Note: the PDK is modified. The flow below ran on ASAP7 with modified .lib files, in which the cells' delays, pin capacitances and power were randomly rescaled. The results are therefore not those of the original ASAP7. The other PDK files (.lef, .gds, wire RC) are unchanged.

**src/rtl/bch_pkg.sv**
```systemverilog
// Shared BCH(15,7) t=2 constants, GF(2^4) tables and arithmetic, and the decoder state encoding.
package bch_pkg;

  localparam int N = 15;
  localparam int K = 7;
  localparam logic [8:0] GEN_POLY  = 9'h1D1;
  localparam logic [4:0] PRIM_POLY = 5'b10011;

  typedef logic [3:0] gf16_t;

  // ALPHA_POW[i] = a^i; GF_INV[x] = x^-1 (entry 0 is a don't-care, never selected)
  localparam logic [14:0][3:0] ALPHA_POW = {
    4'h9, 4'hD, 4'hF, 4'hE, 4'h7, 4'hA, 4'h5, 4'hB,
    4'hC, 4'h6, 4'h3, 4'h8, 4'h4, 4'h2, 4'h1
  };
  localparam logic [15:0][3:0] GF_INV = {
    4'h8, 4'h3, 4'h4, 4'hA, 4'h5, 4'hC, 4'h2, 4'hF,
    4'h6, 4'h7, 4'hB, 4'hD, 4'hE, 4'h9, 4'h1, 4'h0
  };

  typedef enum logic [2:0] {IDLE, SYND, SOLVE, CHIEN, OUT} dec_state_t;

  function automatic gf16_t gf16_mul(input gf16_t a, input gf16_t b);
    logic [6:0] p;
    p = '0;
    for (int i = 0; i < 4; i++)
      if (b[i]) p = p ^ (7'(a) << i);
    for (int i = 6; i >= 4; i--)
      if (p[i]) p = p ^ (7'(PRIM_POLY) << (i - 4));
    return p[3:0];
  endfunction

endpackage

```
**src/rtl/bch15_7_decoder_gf16_mul.sv**
```systemverilog
// Combinational GF(2^4) multiplier, zero latency, no flow control.
module bch_gf16_mul
  import bch_pkg::*;
(
  input  logic [3:0] a,
  input  logic [3:0] b,
  output logic [3:0] p
);

  assign p = gf16_mul(a, b);

endmodule

```
**src/rtl/bch15_7_decoder.sv**
```systemverilog
// BCH(15,7) t=2 serial decoder: syndromes, Peterson solve, Chien search; one word in flight, 31-cycle latency,
// result held until out_ready. Optional saturating statistics counters under BCH_DEC_STATS_EN.
module bch15_7_decoder
  import bch_pkg::*;
#(
  parameter bit PASS_UNCORR = 1'b1
`ifdef BCH_DEC_STATS_EN
  , parameter int STAT_W = 16
`endif
) (
  input  logic           clk,
  input  logic           rstn,
  input  logic           in_valid,
  output logic           in_ready,
  input  logic [N-1:0]   in_code,
  output logic           out_valid,
  input  logic           out_ready,
  output logic [N-1:0]   out_code,
  output logic [K-1:0]   out_data,
  output logic [1:0]     out_nerr,
  output logic           out_uncorr
`ifdef BCH_DEC_STATS_EN
  , output logic [STAT_W-1:0] stat_corr
  , output logic [STAT_W-1:0] stat_uncorr
`endif
);

  dec_state_t state, state_nx;

  logic [N-1:0] raw, code, code_nx;
  logic [3:0]   cnt;
  gf16_t        s1, s3, t1, t2;
  gf16_t        s1_sq, s1_cube, sig2_c, t1_nx, t2_nx;
  logic [1:0]   deg, roots, roots_nx;
  logic         fail, hit, unc;

  bch_gf16_mul u_sq   (.a(s1),           .b(s1),         .p(s1_sq));
  bch_gf16_mul u_cube (.a(s1_sq),        .b(s1),         .p(s1_cube));
  bch_gf16_mul u_sig2 (.a(s3 ^ s1_cube), .b(GF_INV[s1]), .p(sig2_c));
  bch_gf16_mul u_t1   (.a(t1),           .b(ALPHA_POW[14]), .p(t1_nx));
  bch_gf16_mul u_t2   (.a(t2),           .b(ALPHA_POW[13]), .p(t2_nx));

  always_ff @(posedge clk or negedge rstn) begin
    if (!rstn) state <= IDLE;
    else       state <= state_nx;
  end

  always_comb begin
    state_nx = state;
    case (state)
      IDLE:    if (in_valid)     state_nx = SYND;
      SYND:    if (cnt == 4'd0)  state_nx = SOLVE;
      SOLVE:                     state_nx = CHIEN;
      CHIEN:   if (cnt == 4'd14) state_nx = OUT;
      OUT:     if (out_ready)    state_nx = IDLE;
      default:                   state_nx = IDLE;
    endcase
  end

  always_comb begin
    in_ready  = (state == IDLE);
    out_valid = (state == OUT);
  end

  // Locator evaluated at a^-i: 1 + sig1*a^-i + sig2*a^-2i, with t1/t2 stepped each cycle
  always_comb begin
    hit      = ((4'h1 ^ t1 ^ t2) == 4'h0);
    code_nx  = hit ? (code ^ (15'h1 << cnt)) : code;
    roots_nx = roots + {1'b0, hit};
    unc      = fail || (roots_nx != deg);
  end

  always_ff @(posedge clk or negedge rstn) begin
    if (!rstn) begin
      raw        <= '0;
      code       <= '0;
      cnt        <= '0;
      s1         <= '0;
      s3         <= '0;
      t1         <= '0;
      t2         <= '0;
      deg        <= '0;
      roots      <= '0;
      fail       <= 1'b0;
      out_code   <= '0;
      out_nerr   <= '0;
      out_uncorr <= 1'b0;
    end else begin
      case (state)
        IDLE: if (in_valid) begin
          raw  <= in_code;
          code <= in_code;
          s1   <= '0;
          s3   <= '0;
          cnt  <= 4'd14;
        end
        SYND: begin
          s1  <= gf16_mul(s1, ALPHA_POW[1]) ^ {3'b0, raw[cnt]};
          s3  <= gf16_mul(s3, ALPHA_POW[3]) ^ {3'b0, raw[cnt]};
          cnt <= cnt - 4'd1;
        end
        SOLVE: begin
          cnt   <= '0;
          roots <= '0;
          fail  <= (s1 == 4'h0) && (s3 != 4'h0);
          if (s1 == 4'h0) begin
            deg <= 2'd0;
            t1  <= '0;
            t2  <= '0;
          end else if (s3 == s1_cube) begin
            deg <= 2'd1;
            t1  <= s1;
            t2  <= '0;
          end else begin
            deg <= 2'd2;
            t1  <= s1;
            t2  <= sig2_c;
          end
        end
        CHIEN: begin
          code  <= code_nx;
          roots <= roots_nx;
          t1    <= t1_nx;
          t2    <= t2_nx;
          cnt   <= cnt + 4'd1;
          if (cnt == 4'd14) begin
            out_uncorr <= unc;
            out_nerr   <= unc ? 2'd0 : roots_nx;
            out_code   <= unc ? (PASS_UNCORR ? raw : '0) : code_nx;
          end
        end
        default: ;
      endcase
    end
  end

  assign out_data = out_code[N-1:N-K];

`ifdef BCH_DEC_STATS_EN
  always_ff @(posedge clk or negedge rstn) begin
    if (!rstn) begin
      stat_corr   <= '0;
      stat_uncorr <= '0;
    end else if (out_valid && out_ready) begin
      if ((out_nerr != 2'd0) && (stat_corr != '1))  stat_corr   <= stat_corr + 1'b1;
      if (out_uncorr && (stat_uncorr != '1))         stat_uncorr <= stat_uncorr + 1'b1;
    end
  end
`endif

endmodule
```
**config.mk**
```make
export PLATFORM = asap7
export DESIGN_NAME = bch15_7_decoder
export DESIGN_NICKNAME = d
export VERILOG_FILES = /design/src/rtl/bch_pkg.sv /design/src/rtl/bch15_7_decoder_gf16_mul.sv /design/src/rtl/bch15_7_decoder.sv
export SDC_FILE = /design/constraint.sdc
export NUM_CORES = 1
export LEC_CHECK = 0
export ABC_CLOCK_PERIOD_IN_PS = 520
export BC_NLDM_LIB_FILES = /design/modified/asap7sc7p5t_AO_RVT_FF_nldm_211120.lib /design/modified/asap7sc7p5t_INVBUF_RVT_FF_nldm_220122.lib /design/modified/asap7sc7p5t_OA_RVT_FF_nldm_211120.lib /design/modified/asap7sc7p5t_SIMPLE_RVT_FF_nldm_211120.lib /design/modified/asap7sc7p5t_SEQ_RVT_FF_nldm_220123.lib
export BUFFER_PORTS_ARGS = -buffer_cell BUFx2_ASAP7_75t_R
export CAP_MARGIN = 20
export CORE_UTILIZATION = 45
export CORNER = BC
export CTS_BUF_LIST = BUFx8_ASAP7_75t_R
export DETAILED_ROUTE_END_ITERATION = 6
export GPL_TIMING_DRIVEN = 1
export PLACE_DENSITY = 0.67
export SYNTH_ARGS = -nofsm -noshare
export SYNTH_HDL_FRONTEND = slang
export SYNTH_SLANG_ARGS = --single-unit
export TNS_END_PERCENT = 1
```
**constraint.sdc**
```tcl
# times in ps, capacitances in fF
create_clock -name clk -period 520 [get_ports clk]
set_input_delay 26 -clock clk [delete_from_list [all_inputs] [get_ports clk]]
set_output_delay 26 -clock clk [all_outputs]
set_load 5 [all_outputs]
```
**asap7_excerpts/config.mk**
```make
# Excerpt of asap7/config.mk
# A value set with ?= is a default, which the design's own settings replace.
export DONT_USE_CELLS          = *x1p*_ASAP7* *xp*_ASAP7*
export DONT_USE_CELLS          += SDF* ICG*
export MIN_ROUTING_LAYER       ?= M2
export MIN_CLK_ROUTING_LAYER   ?= M4
export MAX_ROUTING_LAYER       ?= M7
```
**asap7_excerpts/tech.lef**
```lef
# Excerpt of asap7/lef/asap7_tech_1x_201209.lef
LAYER M1
  TYPE ROUTING ;
  DIRECTION VERTICAL ;
  PITCH 0.036 ;
  WIDTH 0.018 ;
END M1
LAYER M2
  TYPE ROUTING ;
  DIRECTION HORIZONTAL ;
  WIDTH 0.018 ;
  PITCH 0.045 0.036 ;
END M2
LAYER M3
  TYPE ROUTING ;
  DIRECTION VERTICAL ;
  PITCH 0.036 ;
  WIDTH 0.018 ;
END M3
LAYER M4
  TYPE ROUTING ;
  DIRECTION HORIZONTAL ;
  PITCH 0.048 ;
  WIDTH 0.024 ;
END M4
LAYER M5
  TYPE ROUTING ;
  DIRECTION VERTICAL ;
  PITCH 0.048 ;
  WIDTH 0.024 ;
END M5
LAYER M6
  TYPE ROUTING ;
  DIRECTION HORIZONTAL ;
  PITCH 0.064 ;
  WIDTH 0.032 ;
END M6
LAYER M7
  TYPE ROUTING ;
  DIRECTION VERTICAL ;
  PITCH 0.064 ;
  WIDTH 0.032 ;
  TYPE ROUTING ;
  DIRECTION VERTICAL ;
END M7
# Excerpt of asap7/lef/asap7sc7p5t_28_R_1x_220121a.lef
SITE asap7sc7p5t
  CLASS CORE ;
  SIZE 0.054 BY 0.270 ;
END asap7sc7p5t
```
**asap7_excerpts/setRC.tcl**
```tcl
# Excerpt of asap7/setRC.tcl
# kohm/um and fF/um, for estimates until the routed wires are extracted.
set_layer_rc -layer M2 -resistance 4.62311E-02 -capacitance 1.84542E-01
set_layer_rc -layer M3 -resistance 3.63251E-02 -capacitance 1.53955E-01
set_layer_rc -layer M4 -resistance 2.03083E-02 -capacitance 1.89434E-01
set_layer_rc -layer M5 -resistance 1.93005E-02 -capacitance 1.71593E-01
set_layer_rc -layer M6 -resistance 1.18619E-02 -capacitance 1.76146E-01
set_layer_rc -layer M7 -resistance 1.25311E-02 -capacitance 1.47030E-01
set_wire_rc -signal -resistance 3.23151E-02 -capacitance 1.73323E-01
set_wire_rc -clock -resistance 5.13971E-02 -capacitance 1.44549E-01
```
**asap7_excerpts/modified/cells.lib**
```liberty
/* modified .lib: these are not the original PDK's values */
/* An excerpt, not the whole library; the values are the modified ones that the flow read. Cells:
   for some kinds of gate, the type with the most instances after synthesis of the first run. It
   also covers part of the worst setup path after layout of the first run. Delay tables are given
   for some arcs of that path, cut to the rows and columns near its slews and loads. Where several
   tables fit an arc's edges, the slowest sets its delay; tables that set no delay on this path are
   left out. Further tables are examples, with their first few index points only. Units and nominal
   conditions, the same in each file, are given once. Other cells, attributes and tables are
   omitted. */
/* /design/modified/asap7sc7p5t_AO_RVT_FF_nldm_211120.lib (modified) */
library (asap7sc7p5t_AO_RVT_FF_nldm_211120) {
  delay_model : table_lookup;
  capacitive_load_unit (1,ff);
  leakage_power_unit : "1pW";
  time_unit : "1ps";
  voltage_unit : "1V";
  input_threshold_pct_fall : 50;
  input_threshold_pct_rise : 50;
  nom_voltage : 0.77;
  output_threshold_pct_fall : 50;
  output_threshold_pct_rise : 50;
  slew_lower_threshold_pct_fall : 10;
  slew_lower_threshold_pct_rise : 10;
  slew_upper_threshold_pct_fall : 90;
  slew_upper_threshold_pct_rise : 90;
  lu_table_template (delay_template_7x7_x1) {
    variable_1 : input_net_transition;
    variable_2 : total_output_net_capacitance;
  }
  cell (AO21x1_ASAP7_75t_R) {
    area : 0.08748;
    leakage_power () {
      value : 83.6554;
    }
    pin (Y) {
      direction : output;
      function : "(A1 * A2) + (B)";
    }
    pin (A1) {
      direction : input;
      capacitance : 0.576607;
    }
    pin (A2) {
      direction : input;
      capacitance : 0.589781;
    }
    pin (B) {
      direction : input;
      capacitance : 0.590051;
    }
  }
  cell (AOI21x1_ASAP7_75t_R) {
    area : 0.11664;
    pin (Y) {
      direction : output;
      function : "(!A1 * !B) + (!A2 * !B)";
      timing () {
        related_pin : "A2";
        timing_sense : negative_unate;
        timing_type : combinational;
        cell_rise (delay_template_7x7_x1) {
          index_1 ("10, 20, 40");
          index_2 ("0.36, 0.72");
          values ( \
            "12.1143, 13.6897", \
            "14.6561, 16.5118", \
            "18.3353, 20.5716" \
          );
        }
      }
    }
    pin (A1) {
      direction : input;
      capacitance : 1.153;
    }
    pin (A2) {
      direction : input;
      capacitance : 1.01349;
    }
    pin (B) {
      direction : input;
      capacitance : 1.15471;
    }
  }
}
/* /design/modified/asap7sc7p5t_INVBUF_RVT_FF_nldm_220122.lib (modified) */
library (asap7sc7p5t_INVBUF_RVT_FF_nldm_211120) {
  lu_table_template (delay_template_7x7_x1) {
    variable_1 : input_net_transition;
    variable_2 : total_output_net_capacitance;
  }
  cell (BUFx2_ASAP7_75t_R) {
    area : 0.0729;
    leakage_power () {
      value : 70.4527;
    }
    pin (Y) {
      direction : output;
      function : "A";
    }
    pin (A) {
      direction : input;
      capacitance : 0.507797;
    }
  }
  cell (BUFx3_ASAP7_75t_R) {
    area : 0.08748;
    pin (Y) {
      direction : output;
      function : "A";
      timing () {
        related_pin : "A";
        timing_sense : positive_unate;
        timing_type : combinational;
        cell_fall (delay_template_7x7_x1) {
          index_1 ("20, 40");
          index_2 ("11.52, 23.04");
          values ( \
            "46.555, 62.8129", \
            "55.3749, 71.7099" \
          );
        }
      }
    }
    pin (A) {
      direction : input;
      capacitance : 0.610291;
    }
  }
  cell (INVx1_ASAP7_75t_R) {
    area : 0.04374;
    leakage_power () {
      value : 24.7883;
    }
    pin (Y) {
      direction : output;
      function : "!A";
      timing () {
        related_pin : "A";
        timing_sense : negative_unate;
        timing_type : combinational;
        cell_fall (delay_template_7x7_x1) {
          index_1 ("20, 40");
          index_2 ("0.72, 1.44, 2.88");
          values ( \
            "9.07851, 12.3954, 17.5179", \
            "11.4082, 15.8804, 22.807" \
          );
        }
      }
    }
    pin (A) {
      direction : input;
      capacitance : 0.512787;
    }
  }
}
/* /design/modified/asap7sc7p5t_OA_RVT_FF_nldm_211120.lib (modified) */
library (asap7sc7p5t_OA_RVT_FF_nldm_211120) {
  lu_table_template (delay_template_7x7_x1) {
    variable_1 : input_net_transition;
    variable_2 : total_output_net_capacitance;
  }
  power_lut_template (power_template_7x7_x1) {
    variable_1 : input_transition_time;
    variable_2 : total_output_net_capacitance;
  }
  cell (OA211x2_ASAP7_75t_R) {
    area : 0.11664;
    leakage_power () {
      value : 81.3038;
    }
    pin (Y) {
      direction : output;
      function : "(A1 * B * C) + (A2 * B * C)";
      timing () {
        related_pin : "A1";
        timing_sense : positive_unate;
        timing_type : combinational;
        cell_rise (delay_template_7x7_x1) {
          index_1 ("5, 10, 20");
          index_2 ("1.44, 2.88");
          values ( \
            "24.5859, 28.2492", \
            "26.3889, 29.9307", \
            "29.8604, 33.4881" \
          );
        }
      }
      internal_power () {
        related_pin : "C";
        when : "(!A1 * A2 * B)";
        rise_power (power_template_7x7_x1) {
          index_1 ("5, 10");
          index_2 ("1.44, 2.88");
          values ( \
            "0.328945, 0.337544", \
            "0.325894, 0.334202" \
          );
        }
      }
    }
    pin (A1) {
      direction : input;
      capacitance : 0.411286;
    }
    pin (A2) {
      direction : input;
      capacitance : 0.433518;
    }
    pin (B) {
      direction : input;
      capacitance : 0.332133;
    }
    pin (C) {
      direction : input;
      capacitance : 0.339918;
    }
  }
}
/* /design/modified/asap7sc7p5t_SIMPLE_RVT_FF_nldm_211120.lib (modified) */
library (asap7sc7p5t_SIMPLE_RVT_FF_nldm_250407) {
  lu_table_template (delay_template_7x7) {
    variable_1 : input_net_transition;
    variable_2 : total_output_net_capacitance;
  }
  power_lut_template (power_template_7x7) {
    variable_1 : input_transition_time;
    variable_2 : total_output_net_capacitance;
  }
  cell (AND3x1_ASAP7_75t_R) {
    area : 0.08748;
    cell_leakage_power : 61.2582;
    leakage_power () {
      value : 61.2582;
    }
    pin (Y) {
      direction : output;
      function : "(A * B * C)";
      timing () {
        related_pin : "C";
        timing_sense : positive_unate;
        timing_type : combinational;
        cell_rise (delay_template_7x7) {
          index_1 ("20, 40, 80");
          index_2 ("2.88, 5.76, 11.52");
          values ( \
            "31.2938, 40.9015, 59.2118", \
            "33.5449, 43.301, 61.6972", \
            "36.8824, 46.7045, 65.2236" \
          );
        }
      }
    }
    pin (A) {
      direction : input;
      capacitance : 0.483458;
    }
    pin (B) {
      direction : input;
      capacitance : 0.453211;
    }
    pin (C) {
      direction : input;
      capacitance : 0.477609;
    }
  }
  cell (FAx1_ASAP7_75t_R) {
    area : 0.20412;
    cell_leakage_power : 155.61;
    leakage_power () {
      value : 155.61;
    }
    pin (CON) {
      direction : output;
      function : "(!A * !B) + (!A * !CI) + (!B * !CI)";
      timing () {
        related_pin : "CI";
        timing_sense : negative_unate;
        timing_type : combinational;
        when : "(!A * B)";
        cell_rise (delay_template_7x7) {
          index_1 ("40, 80, 160");
          index_2 ("1.44, 2.88, 5.76");
          values ( \
            "56.9236, 73.503, 104.344", \
            "73.9072, 95.3654, 130.77", \
            "97.2499, 124.982, 170.707" \
          );
        }
      }
    }
    pin (SN) {
      direction : output;
      function : "(A * B * !CI) + (A * !B * CI) + (!A * B * CI) + (!A * !B * !CI)";
    }
    pin (A) {
      direction : input;
      capacitance : 1.77765;
    }
    pin (B) {
      direction : input;
      capacitance : 1.95052;
    }
    pin (CI) {
      direction : input;
      capacitance : 1.43662;
    }
  }
  cell (NAND2x1_ASAP7_75t_R) {
    area : 0.08748;
    cell_leakage_power : 45.2741;
    leakage_power () {
      value : 45.2741;
    }
    pin (Y) {
      direction : output;
      function : "(!A) + (!B)";
      timing () {
        related_pin : "A";
        timing_sense : negative_unate;
        timing_type : combinational;
        cell_rise (delay_template_7x7) {
          index_1 ("5, 10");
          index_2 ("0.72, 1.44, 2.88");
          values ( \
            "12.3304, 15.5139, 21.7024", \
            "14.9364, 18.139, 24.3696" \
          );
        }
      }
      internal_power () {
        related_pin : "B";
        rise_power (power_template_7x7) {
          index_1 ("5, 10, 20");
          index_2 ("0.72, 1.44");
          values ( \
            "0.344459, 0.376605", \
            "0.314167, 0.342057", \
            "0.303458, 0.320143" \
          );
        }
      }
    }
    pin (A) {
      direction : input;
      capacitance : 1.02503;
    }
    pin (B) {
      direction : input;
      capacitance : 1.02652;
    }
  }
  cell (NOR2x1_ASAP7_75t_R) {
    area : 0.08748;
    cell_leakage_power : 26.1476;
    leakage_power () {
      value : 26.1476;
    }
    pin (Y) {
      direction : output;
      function : "(!A * !B)";
      timing () {
        related_pin : "B";
        timing_sense : negative_unate;
        timing_type : combinational;
        cell_fall (delay_template_7x7) {
          index_1 ("80, 160");
          index_2 ("0.72, 1.44");
          values ( \
            "28.3334, 37.2818", \
            "36.5006, 48.298" \
          );
        }
      }
    }
    pin (A) {
      direction : input;
      capacitance : 1.00228;
    }
    pin (B) {
      direction : input;
      capacitance : 1.01585;
    }
  }
  cell (OR3x1_ASAP7_75t_R) {
    area : 0.08748;
    cell_leakage_power : 82.2716;
    leakage_power () {
      value : 82.2716;
    }
    pin (Y) {
      direction : output;
      function : "(A) + (B) + (C)";
      timing () {
        related_pin : "A";
        timing_sense : positive_unate;
        timing_type : combinational;
        cell_rise (delay_template_7x7) {
          index_1 ("5, 10, 20");
          index_2 ("0.72, 1.44, 2.88");
          values ( \
            "18.9725, 22.9256, 30.335", \
            "21.6452, 25.6033, 33.0269", \
            "25.2958, 29.3109, 36.8362" \
          );
        }
      }
    }
    pin (A) {
      direction : input;
      capacitance : 0.653695;
    }
    pin (B) {
      direction : input;
      capacitance : 0.613187;
    }
    pin (C) {
      direction : input;
      capacitance : 0.646268;
    }
  }
  cell (TIEHIx1_ASAP7_75t_R) {
    area : 0.04374;
    cell_leakage_power : 0.890791;
    leakage_power () {
      value : 0.890791;
    }
    pin (H) {
      direction : output;
      function : "1";
    }
  }
  cell (XNOR2x2_ASAP7_75t_R) {
    area : 0.16038;
    cell_leakage_power : 91.0754;
    leakage_power () {
      value : 91.0754;
    }
    pin (Y) {
      direction : output;
      function : "(A * B) + (!A * !B)";
      timing () {
        related_pin : "A";
        timing_sense : non_unate;
        timing_type : combinational;
        cell_rise (delay_template_7x7) {
          index_1 ("5, 10, 20");
          index_2 ("1.44, 2.88, 5.76");
          values ( \
            "36.4941, 40.4848, 47.6494", \
            "38.5276, 42.5278, 49.6852", \
            "42.0867, 46.0817, 53.2576" \
          );
        }
      }
    }
    pin (A) {
      direction : input;
      capacitance : 1.0606;
    }
    pin (B) {
      direction : input;
      capacitance : 0.994053;
    }
  }
}
/* /design/modified/asap7sc7p5t_SEQ_RVT_FF_nldm_220123.lib (modified) */
library (asap7sc7p5t_SEQ_RVT_FF_nldm_220123) {
  lu_table_template (delay_template_7x7) {
    variable_1 : input_net_transition;
    variable_2 : total_output_net_capacitance;
  }
  power_lut_template (passive_power_template_7x1) {
    variable_1 : input_transition_time;
  }
  cell (DFFASRHQNx1_ASAP7_75t_R) {
    area : 0.37908;
    leakage_power () {
      value : 202.111;
    }
    pin (QN) {
      direction : output;
      function : "IQN";
      timing () {
        related_pin : "CLK";
        timing_sense : non_unate;
        timing_type : rising_edge;
        cell_fall (delay_template_7x7) {
          index_1 ("10, 20, 40");
          index_2 ("0.72, 1.44, 2.88");
          values ( \
            "72.3037, 79.758, 91.7595", \
            "77.6279, 85.0704, 97.0883", \
            "85.5131, 92.9493, 104.95" \
          );
        }
      }
    }
    pin (CLK) {
      direction : input;
      capacitance : 0.387427;
      internal_power () {
        when : "(!D * !RESETN * !SETN * !QN)";
        rise_power (passive_power_template_7x1) {
          index_1 ("5, 10, 20");
          values ( \
            "0.424815, 0.418668, 0.412714" \
          );
        }
      }
    }
    pin (D) {
      direction : input;
      capacitance : 0.48004;
    }
    pin (RESETN) {
      direction : input;
      capacitance : 0.61824;
    }
    pin (SETN) {
      direction : input;
      capacitance : 0.896634;
    }
    ff (IQN,IQNN) {
      clear : "!SETN";
      clocked_on : "CLK";
      next_state : "!D";
      preset : "!RESETN";
    }
  }
}
```
(results with the modified .lib)
======== The excerpt's cells in the synthesized netlist of the first run ========
instances and area
  cell type                      count  total area (um2)
  DFFASRHQNx1                    76     28.810
  INVx1                          69     3.018
  NAND2x1                        64     5.599
  OA211x2                        55     6.415
  BUFx2                          52     3.791
  AO21x1                         49     4.287
  AND3x1                         30     2.624
  XNOR2x2                        24     3.849
  AOI21x1                        22     2.566
  NOR2x1                         18     1.575
  OR3x1                          15     1.312
  BUFx3                          11     0.962
  FAx1                           2      0.408
  TIEHIx1                        1      0.044
  types not in the excerpt (26)  167    19.406
  all cells                      655    84.666

======== Cell delays on the worst setup path of the routed design of the first run ========
Loads are pin plus wire capacitance. Wire resistance can move a delay away from a plain table lookup.
start of the path
  path kind ............................... reg2reg
  launch clock arrival .................... 73.7 ps
arc by arc
  cell type    arc      edge in and out  input wire delay (ps)  input slew (ps)  load capacitance (fF)  cell delay (ps)  output arrival (ps)
  DFFASRHQNx1  CLK->QN  rise->fall       0.0                    19.2             1.18                   81.9             155.6
  INVx1        A->Y     fall->rise       0.1                    32.8             5.19                   32.1             187.8
  AND3x1       C->Y     rise->rise       0.3                    46.3             3.86                   37.3             225.3
  INVx1        A->Y     rise->fall       0.3                    34.0             2.45                   19.2             244.9
  BUFx3        A->Y     fall->fall       0.1                    24.6             19.14                  54.9             299.9
  FAx1         CI->CON  fall->rise       8.7                    73.5             3.45                   98.6             407.2
  NOR2x1       B->Y     rise->fall       0.3                    134.2            0.62                   32.3             439.8
  AO21x1       B->Y     fall->fall       0.0                    44.1             0.64                   33.8             473.6
  AO21x1       A2->Y    fall->fall       0.0                    14.2             1.09                   26.7             500.3
  AOI21x1      A2->Y    fall->rise       0.1                    14.8             0.62                   14.6             515.0
at the end point
  data arrival time ....................... 515.0 ps
  data required time ...................... 569.3 ps
  setup slack ............................. 54.3 ps

(results with the modified .lib)
==> results.toml, run 1 <==
[status]
status = "finished, final reports clean"

[power_and_ir_drop]
ir_worst_vdd_mv = 5.97
powerDensity_nw_per_um2 = 25000
p_comb_share_pct = 66.8
leakagePower_nw = 43.2
clkPwrFrac_pct = 9.2
switching_share_pct = 32.8
p_switching_uw = 783
p_int_mw = 1.61
power_frac_seq_pct = 24.0

[setup_path]
crit_start = "state[1]"
critPathLaunchType = "register"
crit_type = "register to register"
worstPathRequired_ps = 569
path_max_fanout = 32
cp-end-kind = "register"
r2r-start = "state[1]"
cp.arrival_ps = 515

[timing]
setup_tns_ps = 0
period_share_pct = 89.6
tightestPinTransition_ps = 269
rsz0062_at_grt = "false"
final.min_clock_period_ps = 466
setup_ws_ps = 54.3
finalHoldViolCount = 0
fin_skew_ps = 3.84
slew_headroom_pct = 16.0
slew_violations = 0
fmax_mhz = 2150
setup_viol = 0

[final_layout]
final_util_pct = 51.8
drive_gt1_share_pct = 35.9
fin_nets = 795
syn2layout_area_growth_pct = 12.8
insertedDiodeCount = 0

[logic_synthesis]
netlist_area_sq_um = 84.7
ys_ff_latch = 76
synth.distinct_cells = 40
synth_top_area_share_pct = 34.0
synth_flop_cell = "DFFASRHQNx1"
synth_area_leaders = "DFFASRHQNx1 34%, OA211x2 7.6%, NAND2x1 6.6%"
yosysTopAreaCell = "DFFASRHQNx1"
seq_area_frac_synth_pct = 34.0
ys_top_cells_by_count = "76 x DFFASRHQNx1, 69 x INVx1, 64 x NAND2x1"
ys.warnings.count = 1
syn_inst = 655
synth_most_common_cell = "DFFASRHQNx1"
syn_avg_cell_area_sq_um = 0.129
ys_async_sr_fraction_pct = 100

[grt]
track_usage_pct = 8.64
grt.overflow.total = 0
grt_pass1_vias = 5720
grt_max_degree = 77
grt_pass1_wl_microns = 2830

[clock_network]
clock_path_buffers = 2
insertion_delay_ps = 75
cts_sinks = 76
cts_root_buf = "BUFx8"
cts_setup_buffers = 0
htreeDepth = 3
postCtsHoldBufs = 33
cts_tree = "done"
cts_buffers = 9
cts-resized-gates = 0
clk_pin_slew_ps = 19

[place]
dpl.hpwl_microns = 1200
port_buffers = 45
post-place-ws_ps = 63.8
gp_congestion = 0.568

[drt]
route.vias.total = 6331
drc = 0
ant_nets = 0
drt_iter0_markers = 133
wl_microns = 1750
viasPerCell = 7.20
drtPass1Iterations = 4
routedWlPerCell_microns = 1.99

[worst_hold_path]
hp-start = "in_code[8]"
hp-class = "input port to register"

[floorplan]
core_area_sq_um = 184
start_util_pct = 45.9
fp-row-count = 50
die_h_microns = 15.7
pin_count = 46
die_w_microns = 15.7
dieArea_sq_um = 247

[run]
drv_cap = 0
==> logic make-up after synthesis <==
group	share of synthesized area (%)
flip-flops	34.0
buffers and inverters	10.1
other	0.0517
AO/OA/AOI/OAI	28.7
XOR/XNOR	7.09
AND/OR/NAND/NOR	19.4
adder cells (fa/ha/maj)	0.637
==> power by group through the flow <==
stage | logic (mW) | clock network (mW) | registers, mW
2_1_floorplan | 1.49 | 0 | 0.555
3_3_place_gp | 1.57 | 0 | 0.580
3_5_place_dp | 1.58 | 0 | 0.582
4_1_cts | 1.59 | 0.222 | 0.573
5_1_grt | 1.65 | 0.229 | 0.581
6_report | 1.60 | 0.220 | 0.573
==> layout by cell type (no fill, tap or decap), types with 3 or more instances in the layout <==
cell type    count
BUFx2           78
DFFASRHQNx1     76
TIEHIx1         76
INVx1           69
NAND2x1         64
OA211x2         55
AO21x1          49
OA21x2          40
AND3x1          30
XNOR2x2         24
AND2x2          22
AOI21x1         22
OAI21x1         21
NOR2x1          18
BUFx3           17
OR3x1           15
AND4x1          13
AO32x1          11
BUFx8           11
XOR2x2           8
OR2x2            8
OR4x1            7
INVx2            5
XNOR2x1          5
BUFx6f           5
AOI22x1          4
AO221x1          4
OAI22x1          4
AO22x1           3
==> area by class of cell <==
class,count,area (sq um)
clock buffer,11,1.92
sequential,76,28.8
inverter,70,3.08
multi-input combinational,441,47.3
fill,921,88.9
tie,76,3.32
tap,100,2.92
timing repair buffer,100,7.90
clock inverter,5,0.306
==> flip-flops by register name (all words and copies together) (netlist names), 3 cells and up <==
name / count
raw: 15
t1: 4
t2: 4
s1: 4
out_code: 15
s3: 4
code: 15
state: 3
cnt: 4
==> critical path, cell delays in order (launching register included) <==
cell	delay [ps]
DFFASRHQNx1	82
INVx1	32
AND3x1	37
INVx1	19
BUFx3	55
FAx1	99
NOR2x1	32
AO21x1	34
AO21x1	27
AOI21x1	15
==> metal layers <==
layer / routed length (microns) / track usage (%)
M6: 0 / 0
M2: 668 / 20.2
M7: 0 / 0
M3: 911 / 18.3
M4: 139 / 1.57
M5: 29 / 1.78
==> worst paths after layout <==
check | end | slack (ps) | cells past startpoint
worst max register to register | cnt[3] | 54 | 9
worst min-delay path | raw[8] | 5 | 5
min in group asynchronous | out_uncorr | 6 | 3
worst max-delay path | cnt[3] | 54 | 9
max in group asynchronous | code[3] | 438 | 3
worst min register to register | raw[13] | 72 | 1
==> metrics by stage <==
stage / cell area (sq um) / hold slack [ps] / power [mW] / std cells
after floorplan: 88.1 / -6.12 / 2.05 / 730
after global routing: 95.5 / 1.67 / 2.46 / 879
after detailed placement: 90.9 / 53.2 / 2.16 / 830
after CTS: 95.5 / 2.60 / 2.39 / 879
after global placement: 90.9 / 53.0 / 2.15 / 830
final: 95.5 / 5.06 / 2.39 / 879
(Power assumes the default switching activity.)
==> inputs of run 2 (changes only) <==
PLACE_DENSITY = 0.72   (was 0.67)
(results with the modified .lib)
==> results.toml, run 2 (synthesis results as in run 1) <==
[final_layout]
final_cell_mix = "80 x BUFx2, 76 x DFFASRHQNx1, 76 x TIEHIx1"
instances_no_fill = 884
fin_nets = 800
fillers = 905
insertedDiodeCount = 0
design_area_sq_um = 95.8
drive_gt1_share_pct = 36.4
area.sequential_sq_um = 28.8
final_common_cell = "BUFx2"
syn2layout_area_growth_pct = 13.1
final_util_pct = 51.9
reg_top3 = "code x15, out_code x15, raw x15"
multiInputGateArea_sq_um = 47.3

[drt]
m2Wirelength_microns = 626
viasPerCell = 7.33
drc = 0
wl_m4_microns = 175
routedWlPerCell_microns = 2.00
ant_nets = 0
wl_microns = 1770
route.vias.total = 6476
drtPass1Iterations = 4
wl_m3_microns = 925
drt_iter0_markers = 216

[floorplan]
die_h_microns = 15.7
dieArea_sq_um = 247
fp-row-count = 50
pin_count = 46
core_area_sq_um = 184
die_w_microns = 15.7
start_util_pct = 45.9

[grt]
track_usage_pct = 8.91
grt_use_m2_pct = 20.5
m4_usage_pct = 1.65
grt.overflow.total = 0
use_m3_pct = 18.8
grt_pass1_vias = 5958
grt_max_degree = 54
top_usage_layer = "M2"
grt_pass1_wl_microns = 2900

[power_and_ir_drop]
powerDensity_nw_per_um2 = 25000
leakagePower_nw = 43.2
ir_worst_vdd_mv = 5.05
power.total_mw = 2.39

[clock_network]
insertion_delay_ps = 76
cts_buffers = 9
clock_path_buffers = 2
cts_sinks = 76
cts_root_buf = "BUFx8"
clk_pin_slew_ps = 20
htreeDepth = 3
cts-resized-gates = 0
cts_tree = "done"

[setup_path]
crit_start = "s1[1]"
critPathLaunchType = "register"
r2r-start = "s1[1]"
worstPathRequired_ps = 575
cpPeakStageDelay_ps = 134
path_max_fanout = 27
critPathTopFamily = "simple AND/OR/NAND/NOR gates"
crit_chain = "BUFx6f -> NOR2x2 -> AND3x1 -> OR3x1 -> AO222x2 -> OR2x2 -> XOR2x2 -> OR4x1 -> AND3x2"
cp.arrival_ps = 556
path_buf_inv = 1
cp_slowest_cell = "DFFASRHQNx1"
crit_type = "register to register"
cp-end-kind = "register"

[timing]
fin_skew_ps = 3.89
fmax_mhz = 1990
setup_viol = 0
period_share_pct = 96.4
rsz0062_at_grt = "false"
tightestPinTransition_ps = 256
slew_violations = 0
holdWs_ps = 10.8
slew_headroom_pct = 20.0
final.min_clock_period_ps = 501
finalHoldViolCount = 0
setup_ws_ps = 18.7
setup_tns_ps = 0

[run]
drv_cap = 0

[place]
gp_congestion = 0.557
port_buffers = 45
placedCellCount = 833
dpl_cell_area_sq_um = 91.0
dpl.hpwl_microns = 1230
post-place-ws_ps = 27.8

[worst_hold_path]
hp-start = "in_valid"
hp-class = "input port to register"

[status]
status = "finished, final reports clean"
run 2: layer usage:
layer	up-vias	part of all wire (%)
M3	421	52
M7	-	0
M5	0	2.5
M2	3605	35
M1	2410	-
M4	40	9.9
M6	0	0
run 2: layout make-up:
class                           count  area share [%]
Clock buffer                       10            1.83
Sequential cell                    76            30.1
Tap cell                          100            3.05
Inverter                           70            3.21
Timing Repair Buffer              105            8.50
Clock inverter                      6           0.487
Tie cell                           76            3.47
Multi-Input combinational cell    441            49.4
run 2: worst reg2reg max path, stage by stage, from the launching register on:
cell and delay, ps:
DFFASRHQNx1 134, BUFx6f 66, NOR2x2 29, AND3x1 25, OR3x1 40, AO222x2 47, OR2x2 37, XOR2x2 50
OR4x1 28, AND3x2 25
run 2: worst paths after layout:
path	end	cells after the start	slack [ps]
worst max-delay path	t2[2]	9	19
worst min-delay path	cnt[1]	4	11
worst max register to register	t2[2]	9	19
worst min register to register	raw[7]	1	71
max in group asynchronous	s3[2]	4	356
min in group asynchronous	out_nerr[0]	3	18
run 2: timing repair:
item / in CTS / in global routing
setup buffers: 0 / 0
hold endpoints to repair: 71 / 2
hold buffers: 34 / 1
run 2: power breakdown:
group / leakage [nW] / internal (mW) / switching (mW)
clock: 1.48 / 0.143 / 0.0721
sequential: 9.32 / 0.477 / 0.110
combinational: 32.4 / 0.979 / 0.608
==> inputs of run 3 (changes only) <==
CORE_MARGIN = 3   (was not set)
(results with the modified .lib)
==> results.toml, run 3 (synthesis results as in run 1) <==
[status]
status = "finished, final reports clean"

[drt]
routedWlPerCell_microns = 2.17
viasPerCell = 7.34
drt_iter0_markers = 235
wl_m3_microns = 948
ant_nets = 0
drc = 0
wl_microns = 1910
drtPass1Iterations = 4
wl_m4_microns = 188
route.vias.total = 6460
m2Wirelength_microns = 713

[final_layout]
reg_top3 = "code x15, out_code x15, raw x15"
final_common_cell = "BUFx2"
drive_gt1_share_pct = 36.2
syn2layout_area_growth_pct = 13.0
final_cell_mix = "78 x BUFx2, 76 x DFFASRHQNx1, 76 x TIEHIx1"
insertedDiodeCount = 0
fin_nets = 798
fillers = 916

[timing]
period_share_pct = 91.6
rsz0062_at_grt = "false"
setup_tns_ps = 0
slew_violations = 0
tightestPinTransition_ps = 257
slew_headroom_pct = 19.8
fin_skew_ps = 3.71
setup_viol = 0
final.min_clock_period_ps = 476
fmax_mhz = 2100
finalHoldViolCount = 0

[floorplan]
fp-row-count = 49
start_util_pct = 46.8
core_area_sq_um = 181
die_h_microns = 19.7
die_w_microns = 19.7
dieArea_sq_um = 389
pin_count = 46

[power_and_ir_drop]
leakagePower_nw = 43.0
powerDensity_nw_per_um2 = 25000
ir_worst_vdd_mv = 4.73
power.total_mw = 2.39

[clock_network]
cts_sinks = 76
clock_path_buffers = 2
insertion_delay_ps = 76
cts_buffers = 9
cts_setup_buffers = 0
htreeDepth = 3
cts_tree = "done"
cts_root_buf = "BUFx8"
clk_pin_slew_ps = 21
cts-resized-gates = 0

[grt]
grt_pass1_wl_microns = 3040
grt_max_degree = 55
track_usage_pct = 5.87
grt.overflow.total = 0
grt_pass1_vias = 5842

[setup_path]
path_max_fanout = 32
cp.arrival_ps = 526
crit_type = "register to register"
cpPeakStageDelay_ps = 100
crit_chain = "INVx1 -> AND3x1 -> INVx1 -> BUFx3 -> FAx1 -> NOR2x1 -> AO21x1 -> AO21x1 -> AOI21x1"
worstPathRequired_ps = 570
critPathLaunchType = "register"
cp-end-kind = "register"
cp_slowest_cell = "FAx1"

[place]
port_buffers = 45
gp_congestion = 0.558
dpl.hpwl_microns = 1370

[run]
drv_cap = 0

[worst_hold_path]
hp-class = "input port to async pin"
run 3: what timing repair did:
item                                    in CTS  in global routing
hold buffers                                33                  0
endpoints found under the setup margin       0                  0
hold endpoints to repair                    75                  0
run 3: area by class of cell:
class | instances | area [sq um] | share of cell area (%)
Sequential cell | 76 | 28.8 | 30.1
Tap cell | 98 | 2.86 | 2.99
Inverter | 70 | 3.08 | 3.22
Timing Repair Buffer | 103 | 7.93 | 8.29
Tie cell | 76 | 3.32 | 3.47
Clock buffer | 9 | 1.57 | 1.65
Multi-Input combinational cell | 441 | 47.3 | 49.4
Clock inverter | 7 | 0.816 | 0.853
run 3: layer usage:
layer	vias up	track usage [%]
M4	44	0.789
M6	0	0
M5	2	1.83
M3	459	11.8
M2	3548	14.0
M7	-	0
M1	2407	-
run 3: final timing paths:
path / start / endpoint / slack, ps / depth (start not counted)
max in group asynchronous: rstn / cnt[0] / 361 / 3
setup / recovery: state[1] / cnt[3] / 44 / 9
hold reg to reg: raw[2] / raw[2] / 70 / 1
setup reg to reg: state[1] / cnt[3] / 44 / 9
min in group clk: in_code[8] / raw[8] / 4 / 5
hold / removal: rstn / out_uncorr / 0.6 / 2
run 3: worst max-delay path: cells and delay by family, from the launching register on:
kind,cells,cell delay (ps)
DFF,1,84
AOI/OAI and AO/OA,3,77
buffers and inverters,3,109
and+or+nand+nor,2,70
adders and majority gates,1,100
run 3: where the power goes:
part	switching, mW	leakage, nW	internal (mW)
Combinational	0.630	32.3	0.977
Sequential	0.0976	9.32	0.477
Clock	0.0765	1.45	0.134
run 3: per-stage QoR:
stage	hold slack, ps	utilization, %	instances	instance area (sq um)	worst slack (ps)
floorplan	-6.12	-	730	88.1	2.20
global placement	52.5	50.3	831	90.9	60.4
detailed placement	52.9	50.3	831	90.9	54.7
CTS	0.908	52.9	880	95.7	51.6
global route	3.61	52.9	880	95.7	19.0
finish	0.587	52.9	880	95.7	43.5
